File: config.mk
export PLATFORM = ihp-sg13g2
export DESIGN_NAME = instr_fetch
export DESIGN_NICKNAME = d
export VERILOG_FILES = /design/src/rtl/instr_fetch.sv
export SDC_FILE = /design/constraint.sdc
export NUM_CORES = 1
export LEC_CHECK = 0
export BUFFER_PORTS_ARGS = -buffer_cell sg13g2_buf_2
export CORE_ASPECT_RATIO = 0.8
export CORE_MARGIN = 25
export CORE_UTILIZATION = 56
export CTS_BUF_LIST = sg13g2_buf_8
export DETAILED_ROUTE_END_ITERATION = 8
export GPL_TIMING_DRIVEN = 0
export PLACE_DENSITY_LB_ADDON = 0.1
export SLEW_MARGIN = 5
export SYNTH_ARGS = -nofsm -noshare
export SYNTH_HDL_FRONTEND = slang
export SYNTH_SLANG_ARGS = --single-unit
File: constraint.sdc
create_clock -name clk -period 1.9 [get_ports clk]
set_input_delay 0.285 -clock clk [delete_from_list [all_inputs] [get_ports clk]]
set_output_delay 0.285 -clock clk [all_outputs]
set_load 0.005 [all_outputs]
File: src/rtl/instr_fetch.sv
// Instruction fetch/issue stage: reads 20-bit words from a synchronous instruction
// memory, issues one op pulse per valid word and waits for the controller's acc_load.
module instr_fetch #(
  parameter int          ADDR_W       = 8,
  parameter int          EXEC_TIMEOUT = 4,
  parameter logic [3:0]  HALT_OP      = 4'b1111
) (
  input  logic              clk,
  input  logic              reset_n,
  input  logic              start,
  output logic [ADDR_W-1:0] imem_addr,
  output logic              imem_rd_en,
  input  logic [19:0]       imem_data,
  input  logic              acc_load,
  output logic [3:0]        opcode,
  output logic [7:0]        operand_b,
  output logic [7:0]        operand_a,
  output logic              op,
  output logic [ADDR_W-1:0] pc,
  output logic              busy,
  output logic              halted,
  output logic              illegal,
  output logic              fault
);

  localparam logic [2:0] S_IDLE   = 3'd0;
  localparam logic [2:0] S_FETCH  = 3'd1;
  localparam logic [2:0] S_LATCH  = 3'd2;
  localparam logic [2:0] S_ISSUE  = 3'd3;
  localparam logic [2:0] S_WAIT   = 3'd4;
  localparam logic [2:0] S_HALTED = 3'd5;

  localparam int CNT_W = $clog2(EXEC_TIMEOUT + 1);

  logic [2:0]        state_reg, state_next;
  logic [ADDR_W-1:0] pc_reg, pc_next;
  logic [19:0]       ir_reg, ir_next;
  logic [CNT_W-1:0]  cnt_reg, cnt_next;
  logic              op_reg, op_next;
  logic              rd_en_reg, rd_en_next;
  logic              illegal_reg, illegal_next;
  logic              fault_reg, fault_next;

  logic [3:0] fetched_op;
  logic       fetched_illegal;

  assign fetched_op      = imem_data[19:16];
  assign fetched_illegal = (fetched_op >= 4'd9) && (fetched_op <= 4'd14);

  always_comb begin
    state_next   = state_reg;
    pc_next      = pc_reg;
    ir_next      = ir_reg;
    cnt_next     = cnt_reg;
    illegal_next = illegal_reg;
    fault_next   = fault_reg;
    case (state_reg)
      S_IDLE: begin
        if (start) state_next = S_FETCH;
      end
      S_FETCH: begin
        state_next = S_LATCH;
      end
      S_LATCH: begin
        ir_next = imem_data;
        if (fetched_op == HALT_OP) begin
          state_next = S_HALTED;
        end else if (fetched_illegal) begin
          illegal_next = 1'b1;
          pc_next      = pc_reg + ADDR_W'(1);
          state_next   = S_FETCH;
        end else begin
          pc_next    = pc_reg + ADDR_W'(1);
          state_next = S_ISSUE;
        end
      end
      S_ISSUE: begin
        cnt_next   = '0;
        state_next = S_WAIT;
      end
      S_WAIT: begin
        // completion wins over a watchdog expiring in the same cycle
        if (acc_load) begin
          state_next = S_FETCH;
        end else begin
          cnt_next = cnt_reg + CNT_W'(1);
          if (cnt_reg == CNT_W'(EXEC_TIMEOUT - 1)) begin
            fault_next = 1'b1;
            state_next = S_HALTED;
          end
        end
      end
      S_HALTED: begin
        if (start) begin
          pc_next      = '0;
          illegal_next = 1'b0;
          fault_next   = 1'b0;
          state_next   = S_FETCH;
        end
      end
      default: begin
        state_next = S_IDLE;
      end
    endcase
    // op and read enable are registered, so they are decoded from the next state
    op_next    = (state_next == S_ISSUE);
    rd_en_next = (state_next == S_FETCH);
  end

  always_ff @(posedge clk or negedge reset_n) begin
    if (!reset_n) begin
      state_reg   <= S_IDLE;
      pc_reg      <= '0;
      ir_reg      <= '0;
      cnt_reg     <= '0;
      op_reg      <= 1'b0;
      rd_en_reg   <= 1'b0;
      illegal_reg <= 1'b0;
      fault_reg   <= 1'b0;
    end else begin
      state_reg   <= state_next;
      pc_reg      <= pc_next;
      ir_reg      <= ir_next;
      cnt_reg     <= cnt_next;
      op_reg      <= op_next;
      rd_en_reg   <= rd_en_next;
      illegal_reg <= illegal_next;
      fault_reg   <= fault_next;
    end
  end

  assign imem_addr  = pc_reg;
  assign imem_rd_en = rd_en_reg;
  assign opcode     = ir_reg[19:16];
  assign operand_b  = ir_reg[15:8];
  assign operand_a  = ir_reg[7:0];
  assign op         = op_reg;
  assign pc         = pc_reg;
  assign busy       = (state_reg != S_IDLE) && (state_reg != S_HALTED);
  assign halted     = (state_reg == S_HALTED);
  assign illegal    = illegal_reg;
  assign fault      = fault_reg;

endmodule

File: ihp-sg13g2_excerpts/config.mk
# From ihp-sg13g2/config.mk (excerpt)
# The design's config.mk overrides what is set with ?=.
export DONT_USE_CELLS += \
sg13g2_lgcp_1 \
sg13g2_sighold \
sg13g2_slgcp_1 \
sg13g2_dfrbp_2
export CORE_MARGIN ?= 17.5
export PLACE_DENSITY ?= 0.65
export MIN_ROUTING_LAYER    ?= Metal2
export MAX_ROUTING_LAYER    ?= Metal5
File: ihp-sg13g2_excerpts/tech.lef
# From ihp-sg13g2/lef/sg13g2_tech.lef (excerpt)
LAYER Metal2
  TYPE ROUTING ;
  DIRECTION VERTICAL ;
  PITCH 0.48 ;
  WIDTH 0.20 ;
END Metal2
LAYER Metal3
  TYPE ROUTING ;
  DIRECTION HORIZONTAL ;
  PITCH 0.42 ;
  WIDTH 0.20 ;
END Metal3
LAYER Metal4
  TYPE ROUTING ;
  DIRECTION VERTICAL ;
  PITCH 0.48 ;
  WIDTH 0.20 ;
END Metal4
LAYER Metal5
  TYPE ROUTING ;
  DIRECTION HORIZONTAL ;
  PITCH 0.42 ;
  WIDTH 0.20 ;
END Metal5
# From ihp-sg13g2/lef/sg13g2_stdcell.lef (excerpt)
SITE CoreSite
  CLASS CORE ;
  SIZE 0.48 BY 3.78 ;
END CoreSite
File: ihp-sg13g2_excerpts/setRC.tcl
# From ihp-sg13g2/setRC.tcl (excerpt)
# Resistance in kohm and capacitance in pF, per um of wire. Final timing uses extracted values instead.
set_layer_rc -layer Metal2 -resistance 2.53519E-03 -capacitance 1.69121E-04
set_layer_rc -layer Metal3 -resistance 1.54329E-03 -capacitance 1.82832E-04
set_layer_rc -layer Metal4 -resistance 6.31424E-04 -capacitance 1.66454E-04
set_layer_rc -layer Metal5 -resistance 6.84051E-04 -capacitance 8.57431E-05
set_wire_rc -signal -resistance 2.07259E-03 -capacitance 1.73072E-04
set_wire_rc -clock -resistance 2.48603E-03 -capacitance 1.44812E-04
File: ihp-sg13g2_excerpts/cells.lib
/* Parts of the Liberty data used for synthesis and timing (excerpt, values as in the source).
   Cells: for some kinds of gate, the type with the most total area after synthesis. Some cells of
   the worst setup path after layout are included. Delay tables are given for some arcs of that
   path. Further tables are examples, with their first few index points only. Everything else is
   left out. */
/* ihp-sg13g2/lib/sg13g2_stdcell_typ_1p20V_25C.lib */
library (sg13g2_stdcell_typ_1p20V_25C) {
  delay_model : table_lookup;
  capacitive_load_unit (1,pf);
  leakage_power_unit : "1pW";
  time_unit : "1ns";
  voltage_unit : "1V";
  input_threshold_pct_fall : 50;
  input_threshold_pct_rise : 50;
  nom_temperature : 25;
  nom_voltage : 1.2;
  output_threshold_pct_fall : 50;
  output_threshold_pct_rise : 50;
  slew_lower_threshold_pct_fall : 20;
  slew_lower_threshold_pct_rise : 20;
  slew_upper_threshold_pct_fall : 80;
  slew_upper_threshold_pct_rise : 80;
  operating_conditions (sg13g2_stdcell_typ_1p20V_25C) {
    process : 1;
    temperature : 25;
    voltage : 1.2;
  }
  lu_table_template (TIMING_DELAY_7x7ds1) {
    variable_1 : input_net_transition;
    variable_2 : total_output_net_capacitance;
  }
  power_lut_template (passive_POWER_7x1ds1) {
    variable_1 : input_transition_time;
  }
  cell (sg13g2_a21oi_1) {
    area : 9.072;
    cell_leakage_power : 114.477;
    pin (Y) {
      direction : "output";
      function : "!((A1*A2)+B1)";
    }
    pin (A1) {
      direction : "input";
      capacitance : 0.00301392;
    }
    pin (A2) {
      direction : "input";
      capacitance : 0.00304949;
    }
    pin (B1) {
      direction : "input";
      capacitance : 0.00287829;
    }
  }
  cell (sg13g2_buf_2) {
    area : 9.072;
    pin (X) {
      direction : "output";
      function : "A";
      timing () {
        related_pin : "A";
        timing_sense : positive_unate;
        timing_type : combinational;
        cell_rise (TIMING_DELAY_7x7ds1) {
          index_1 ("0.0186, 0.0966, 0.174, 0.3294, 0.6408, 1.263, 2.5074");
          index_2 ("0.001, 0.0468, 0.078, 0.1296, 0.216, 0.36, 0.6");
          values ( \
            "0.0560683, 0.126202, 0.169967, 0.241918, 0.362315, 0.562233, 0.895548", \
            "0.0935084, 0.164723, 0.20844, 0.280341, 0.400506, 0.601202, 0.934418", \
            "0.117733, 0.190429, 0.234213, 0.306203, 0.42641, 0.626761, 0.960431", \
            "0.152792, 0.229717, 0.272788, 0.344359, 0.46425, 0.664215, 0.997503", \
            "0.200937, 0.287749, 0.330368, 0.401223, 0.520785, 0.719891, 1.05289", \
            "0.26609, 0.368462, 0.411913, 0.48229, 0.601108, 0.800279, 1.13212", \
            "0.354724, 0.48041, 0.528316, 0.600564, 0.719995, 0.917843, 1.24889" \
          );
        }
      }
    }
    pin (A) {
      direction : "input";
      capacitance : 0.00261926;
    }
  }
  cell (sg13g2_dfrbpq_1) {
    area : 48.9888;
    cell_leakage_power : 510.516;
    pin (Q) {
      direction : "output";
      function : "IQ";
      timing () {
        related_pin : "CLK";
        timing_sense : non_unate;
        timing_type : rising_edge;
        cell_rise (TIMING_DELAY_7x7ds1) {
          index_1 ("0.0186, 0.0966, 0.174, 0.3294, 0.6408, 1.263, 2.5074");
          index_2 ("0.001, 0.0234, 0.039, 0.0648, 0.108, 0.18, 0.3");
          values ( \
            "0.156312, 0.221556, 0.264872, 0.336742, 0.456284, 0.655461, 0.98727", \
            "0.193883, 0.259702, 0.303134, 0.374646, 0.494267, 0.693571, 1.02603", \
            "0.219552, 0.28525, 0.328671, 0.400172, 0.519756, 0.718981, 1.05283", \
            "0.258003, 0.323679, 0.367198, 0.438686, 0.558207, 0.75734, 1.0894", \
            "0.313349, 0.378983, 0.422406, 0.494019, 0.613563, 0.812697, 1.14462", \
            "0.389671, 0.455303, 0.498808, 0.570266, 0.689911, 0.889149, 1.22102", \
            "0.492522, 0.55849, 0.601935, 0.673454, 0.793027, 0.992345, 1.32417" \
          );
        }
      }
    }
    pin (CLK) {
      direction : "input";
      capacitance : 0.00276968;
      internal_power () {
        rise_power (passive_POWER_7x1ds1) {
          index_1 ("0.0186, 0.0966, 0.174");
          values ( \
            "0.0110468, 0.0106605, 0.0106869" \
          );
        }
      }
    }
    pin (D) {
      direction : "input";
      capacitance : 0.00141962;
    }
    pin (RESET_B) {
      direction : "input";
      capacitance : 0.00508666;
    }
    ff (IQ,IQN) {
      clear : "RESET_B'";
      clocked_on : "CLK";
      next_state : "D";
    }
  }
  cell (sg13g2_inv_1) {
    area : 5.4432;
    cell_leakage_power : 63.0032;
    pin (Y) {
      direction : "output";
      function : "!(A)";
    }
    pin (A) {
      direction : "input";
      capacitance : 0.00286745;
    }
  }
  cell (sg13g2_mux2_1) {
    area : 18.144;
    cell_leakage_power : 246.339;
    pin (X) {
      direction : "output";
      function : "(!S*A0)+(S*A1)";
    }
    pin (A0) {
      direction : "input";
      capacitance : 0.00278055;
    }
    pin (A1) {
      direction : "input";
      capacitance : 0.00288461;
    }
    pin (S) {
      direction : "input";
      capacitance : 0.00505031;
    }
  }
  cell (sg13g2_nor2b_2) {
    area : 12.7008;
    pin (Y) {
      direction : "output";
      function : "!(A+!B_N)";
      timing () {
        related_pin : "B_N";
        timing_sense : positive_unate;
        timing_type : combinational;
        cell_rise (TIMING_DELAY_7x7ds1) {
          index_1 ("0.0186, 0.0966, 0.174, 0.3294, 0.6408, 1.263, 2.5074");
          index_2 ("0.001, 0.0468, 0.078, 0.1296, 0.216, 0.36, 0.6");
          values ( \
            "0.0785573, 0.213982, 0.30378, 0.452294, 0.700361, 1.11411, 1.80351", \
            "0.116584, 0.252127, 0.34221, 0.490906, 0.739416, 1.15316, 1.84362", \
            "0.14183, 0.278166, 0.368214, 0.51686, 0.765546, 1.17908, 1.86885", \
            "0.178896, 0.316831, 0.406917, 0.555457, 0.803968, 1.21797, 1.90772", \
            "0.230183, 0.372619, 0.462722, 0.611102, 0.859727, 1.27363, 1.96328", \
            "0.299348, 0.451771, 0.541562, 0.690273, 0.938432, 1.35275, 2.04218", \
            "0.39223, 0.563752, 0.653312, 0.801278, 1.05065, 1.46385, 2.15312" \
          );
        }
      }
    }
    pin (A) {
      direction : "input";
      capacitance : 0.00567165;
    }
    pin (B_N) {
      direction : "input";
      capacitance : 0.00268047;
    }
  }
  cell (sg13g2_o21ai_1) {
    area : 9.072;
    cell_leakage_power : 126.64;
    pin (Y) {
      direction : "output";
      function : "!((A1+A2)*B1)";
    }
    pin (A1) {
      direction : "input";
      capacitance : 0.00337155;
    }
    pin (A2) {
      direction : "input";
      capacitance : 0.0033406;
    }
    pin (B1) {
      direction : "input";
      capacitance : 0.00320963;
    }
  }
}
# == Word level (Yosys, flattened, before mapping) ==
# Cells that the tools add are included.
# W data, S select, Z words.
# classes
addsub,2
order_cmp,2
eq_ne,15
mux,18
n_reduce_logical,12
# ops
op,count
$mux W8,2
$pmux W8 S2,1
$mux W3,5
$pmux W3 S5,1
$eq A3 B2 Y1 const B,4
$ne A2 B2 Y1 const B,5
$add A8 B1 Y8 const B,1
$reduce_and A4 Y1,2
$eq A3 B1 Y1 const B,2
$eq A3 B3 Y1 const B,2
$pmux W3 S2,1
$reduce_bool A2 Y1,3
$mux W1,5
$eq A4 B4 Y1 const B,1
$ge A4 B4 Y1 const B,1
$le A4 B4 Y1 const B,1
$pmux W1 S2,2
$add A3 B1 Y3 const B,1
$logic_not A3 Y1,1
$ne A3 B3 Y1 const B,1
$reduce_and A3 Y1,1
$reduce_bool A3 Y1,1
$logic_and A1 B1 Y1,2
$mux W2,1
other kinds (2),2
# totals
ff_bits,38
input_bits,24

# == Longest topological paths before layout ==
# depth
depth_word,6
ltp_mapped,6

# == Worst setup path before layout ==
# Ideal clock, no wire load.
# synth_path
path_type,register -> register
from,register state_reg[1]
to,"register pc_reg[4], in the netlist imem_addr[4]"
setup_ns,0.125
arrival_time_ns,0.863
t_required_ns,1.775
setup_slack_ns,0.913
stages_incl_launch_ff,6
cell_sequence,dfrbpq_1 > nor2b_2 > nand3_1 > buf_8 > a221oi_1 > a21oi_1
# synth_between
elab_chain_len,3
# synth_rtl
element,line_no,rtl
start: declaration,35,"logic [2:0] state_reg, state_next;"
start signal: assignment,121,state_reg <= state_next;
$eq A3 B2 Y1 or $eq A3 B3 Y1 (tied branches),57,case (state_reg)
$ne A2 B2 Y1 (no source line) or $reduce_bool A2 Y1 (tied branches),-,
$reduce_and A3 Y1 (no source line),-,
end signal: assignment,122,pc_reg <= pc_next;
end: declaration,36,"logic [ADDR_W-1:0] pc_reg, pc_next;"
# Parallel ways exist; a longest one is shown, timed or not.
# A chain may end at the register's enable or synchronous reset.

# == Worst setup path in the final report ==
# layout_path
from,register state_reg[2]
to,output port halted
# layout_between
elab_chain_len,1
# layout_rtl
element,line_no,rtl
$eq A3 B3 Y1,140,assign halted = (state_reg == S_HALTED);
end: declaration,21,"output logic halted,"
# Every way passes these cells.

# == Cells and area after synthesis, for the excerpt's cell types ==
# synth_cells_by_type
cell,count,area_um2
dfrbpq_1,38,1861.6
mux2_1,21,381.0
o21ai_1,12,108.9
a21oi_1,10,90.7
inv_1,16,87.1
nor2b_2,2,25.4
buf_2,2,18.1
other types (19),66,665.6
total,167,3238.4

# == Worst setup path after layout, arc by arc ==
# Loads are pin plus wire capacitance. Wire resistance can move a delay away from a plain table lookup.
# layout_launch
path_type,register -> output
launch_clock_arrival_ns,0.1696
# layout_path_arcs
cell,pins,edges,wire_delay_in_ns,input_slew_ns,load_cap_pF,cell_delay_ns,t_out_ns
dfrbpq_1,CLK -> Q,rise -> rise,0.0000,0.0246,0.0124,0.1922,0.3618
buf_8,A -> X,rise -> rise,0.0002,0.0591,0.0089,0.0786,0.4406
buf_1,A -> X,rise -> rise,0.0001,0.0200,0.0380,0.1565,0.5971
nor2b_2,B_N -> Y,rise -> rise,0.0006,0.1601,0.0372,0.2448,0.8425
nand2_2,B -> Y,rise -> fall,0.0003,0.1737,0.0339,0.1643,1.0070
inv_1,A -> Y,fall -> rise,0.0003,0.1380,0.0128,0.0977,1.1051
buf_2,A -> X,rise -> rise,0.0001,0.0802,0.0118,0.1024,1.2076
# layout_capture
arrival_time_ns,1.2078
t_required_ns,1.6150
setup_slack_ns,0.4072

==> impl_metrics.tcl <==
set metrics [dict create \
    status "finished, final reports clean" \
    die_area_um2 15900 \
    insertion_delay_ns 0.17 \
    wl_per_cell_um 29.8 \
    rsz0062_at_grt "false" \
    dp_slack_ns 0.491 \
    grt_pass1_vias 1575 \
    clkSinkCount 38 \
    postSynthAreaPerCell_um2 19.4 \
    critical_path_peak_fanout 8 \
    numCtsBuffers 9 \
    drive_above_1_share_pct 32.9 \
    synth_area_leaders "dfrbpq_1 57%, mux2_1 12%, o21ai_1 3.4%, a21oi_1 2.8%, inv_1 2.7%" \
    drtIter0Drc 149 \
    metal2_length_um 4350 \
    synth_cell_types 26 \
    gp_congestion 0.540 \
    leakagePower_nw 109 \
    ios 66 \
    end_kind "output pin" \
    wl_metal3_um 2980 \
    routed_via_density 6.03 \
    portBuffers 65 \
    postCtsSetupBuffers 0 \
    clockRootBuffer "buf_8" \
    start_util_pct 59.7 \
    synthMuxAreaShare_pct 11.8 \
    fmax_mhz 670 \
    coreArea_um2 5430 \
    worst_pin_slew_ns 0.286 \
    grt_use_total_pct 6.90 \
    synth_commonest_cells "38 x dfrbpq_1, 21 x mux2_1, 16 x inv_1" \
    place_area_um2 3920 \
    nets 279 \
    grt_pass1_wl_um 11700 \
    synth-compound-area-share_pct 10.6 \
    fin_area_um2 4140 \
    floorplan.die.width_um 135 \
    powerDensity_nw_per_um2 829 \
    ctsResizeCount 0 \
    largest_reg_flops 20 \
    fp.dieH_um 118 \
    wirelength_um 7590 \
    synth_seq_cells 38 \
    worstPathRequired_ns 1.62 \
    mappedNetlistArea_um2 3240 \
    syn-num-nets 191 \
    min_path_type "reg2reg" \
    synth.most_common_cell "dfrbpq_1" \
    clkSlewWorstSetupHoldPaths_ns 0.03 \
    drtAntennaViolNets 0 \
    htreeDepth 3 \
    setup_slack_ns 0.407 \
    tns_ns 0 \
    yosys.area.top_type "dfrbpq_1" \
    critPathLaunchType "flop" \
    crit_type "reg2out" \
    hold_viol 0 \
    synthXorXnorAreaFrac_pct 0 \
    synth_ff_type "dfrbpq_1" \
    postCtsHoldBufs 0 \
    arrival_ns 1.21 \
    yosysWarnings 1 \
    drv_fanout 0 \
    rows 17 \
    yosys.area_share.simple_pct 13.4 \
    antenna_found_initial 0 \
    cap_violations 0 \
    tap_cells 0 \
    yosysTopAreaCellShare_pct 57.5 \
    syn_inst 167 \
    fin_crit_ns 1.49 \
    first_pass_iters 4 \
    ys_seq_area_share_pct 57.5 \
    max-vdd-ir-drop_mv 10.4 \
    top_layer "Metal4" \
    finalClockSkew_ns 0.00385 \
    diodes 0 \
    clock_path_buffers 2 \
    relSlewSlack_pct 88.6 \
    drcViolationCount 0 \
    grt_max_degree 9 \
    synth_comb_area_leader "simple AND/OR/NAND/NOR gates" \
    cts_tree "built" \
    hpwl_um 6140 \
    via_count 1538 \
    slew_viol_final 0 \
    finalSetupViolCount 0 \
    fin_crit_sh_pct 78.6 \
    syn2layout_area_growth_pct 27.8 \
    overflow 0 \
    metal4_length_um 257 \
]
==> path summary, 6_finish.rpt <==
path | from | end | slack [ns] | depth (start not counted)
worst max-delay path | state_reg[2]$_DFF_PN0_ | halted | 0.41 | 6
worst min-delay path | imem_addr[0]$_DFFE_PN0P_ | imem_addr[0]$_DFFE_PN0P_ | 0.29 | 1
worst max register to register | state_reg[2]$_DFF_PN0_ | imem_addr[4]$_DFFE_PN0P_ | 0.51 | 8
worst min register to register | imem_addr[0]$_DFFE_PN0P_ | imem_addr[0]$_DFFE_PN0P_ | 0.29 | 1
max in group asynchronous | reset_n | ir_reg[15]$_DFFE_PN0P_ | 0.90 | 4
min in group asynchronous | reset_n | ir_reg[8]$_DFFE_PN0P_ | 0.44 | 2
==> critical path: stages, from the launching register on <==
cell,delay [ns]
dfrbpq_1,0.19
buf_8,0.08
buf_1,0.16
nor2b_2,0.24
nand2_2,0.16
inv_1,0.10
buf_2,0.10
==> cells by family (layout without fill, tap and decap cells) <==
kind of cell           after synthesis  in the layout
AND/OR/NAND/NOR                     45             45
flip-flops                          38             38
AO/OA/AOI/OAI                       34             34
buffers and inverters               29            117
multiplexers                        21             21
==> metrics by stage <==
stage / hold WS, ns / cells / utilization [%] / total power, mW
global placement: 0.273 / 232 / 70.5 / 2.78
CTS: 0.283 / 255 / 76.2 / 3.45
floorplan: 0.271 / 167 / - / 2.32
finish: 0.286 / 255 / 76.2 / 3.43
detailed placement: 0.273 / 244 / 72.1 / 2.88
global route: 0.291 / 255 / 76.2 / 3.63
==> report_power, final <==
part / internal (mW) / switching (mW)
logic: 0.594 / 0.505
registers: 1.60 / 0.168
clock network: 0.350 / 0.210
==> layout make-up <==
cell class	instances	area (um2)
plain buffers	13	131
clock inverters	2	10.9
repair buffers	77	677
fillers	242	1290
clock buffers	9	212
multi-input cells	100	1160
inverters	16	87.1
flip-flops and latches	38	1860
==> cells in the final DEF (no fill, tap or decap) <==
master / netlist / routed
buf_2: 2 / 67
dfrbpq_1: 38 / 38
buf_1: 9 / 21
mux2_1: 21 / 21
inv_1: 16 / 18
o21ai_1: 12 / 12
buf_8: 2 / 11
a21oi_1: 10 / 10
a22oi_1: 8 / 8
nand2_1: 7 / 7
nand3_1: 6 / 6
nor3_1: 5 / 5
nor2_1: 4 / 4
and4_1: 4 / 4
nand4_1: 4 / 4
nand2b_1: 3 / 3
nor2b_1: 3 / 3
a221oi_1: 3 / 3
nor2b_2: 2 / 2
or2_2: 2 / 2
nand2_2: 1 / 1
nor2_2: 1 / 1
and2_1: 1 / 1
and3_1: 1 / 1
a21o_1: 1 / 1
or2_1: 1 / 1
==> metal layers <==
layer / global-route usage [%] / up-vias
Metal5: 0 / -
Metal4: 0.115 / 0
Metal3: 9.74 / 54
Metal2: 18.7 / 690
Metal1: - / 794
Note: power is estimated with default switching activity, not from simulation.
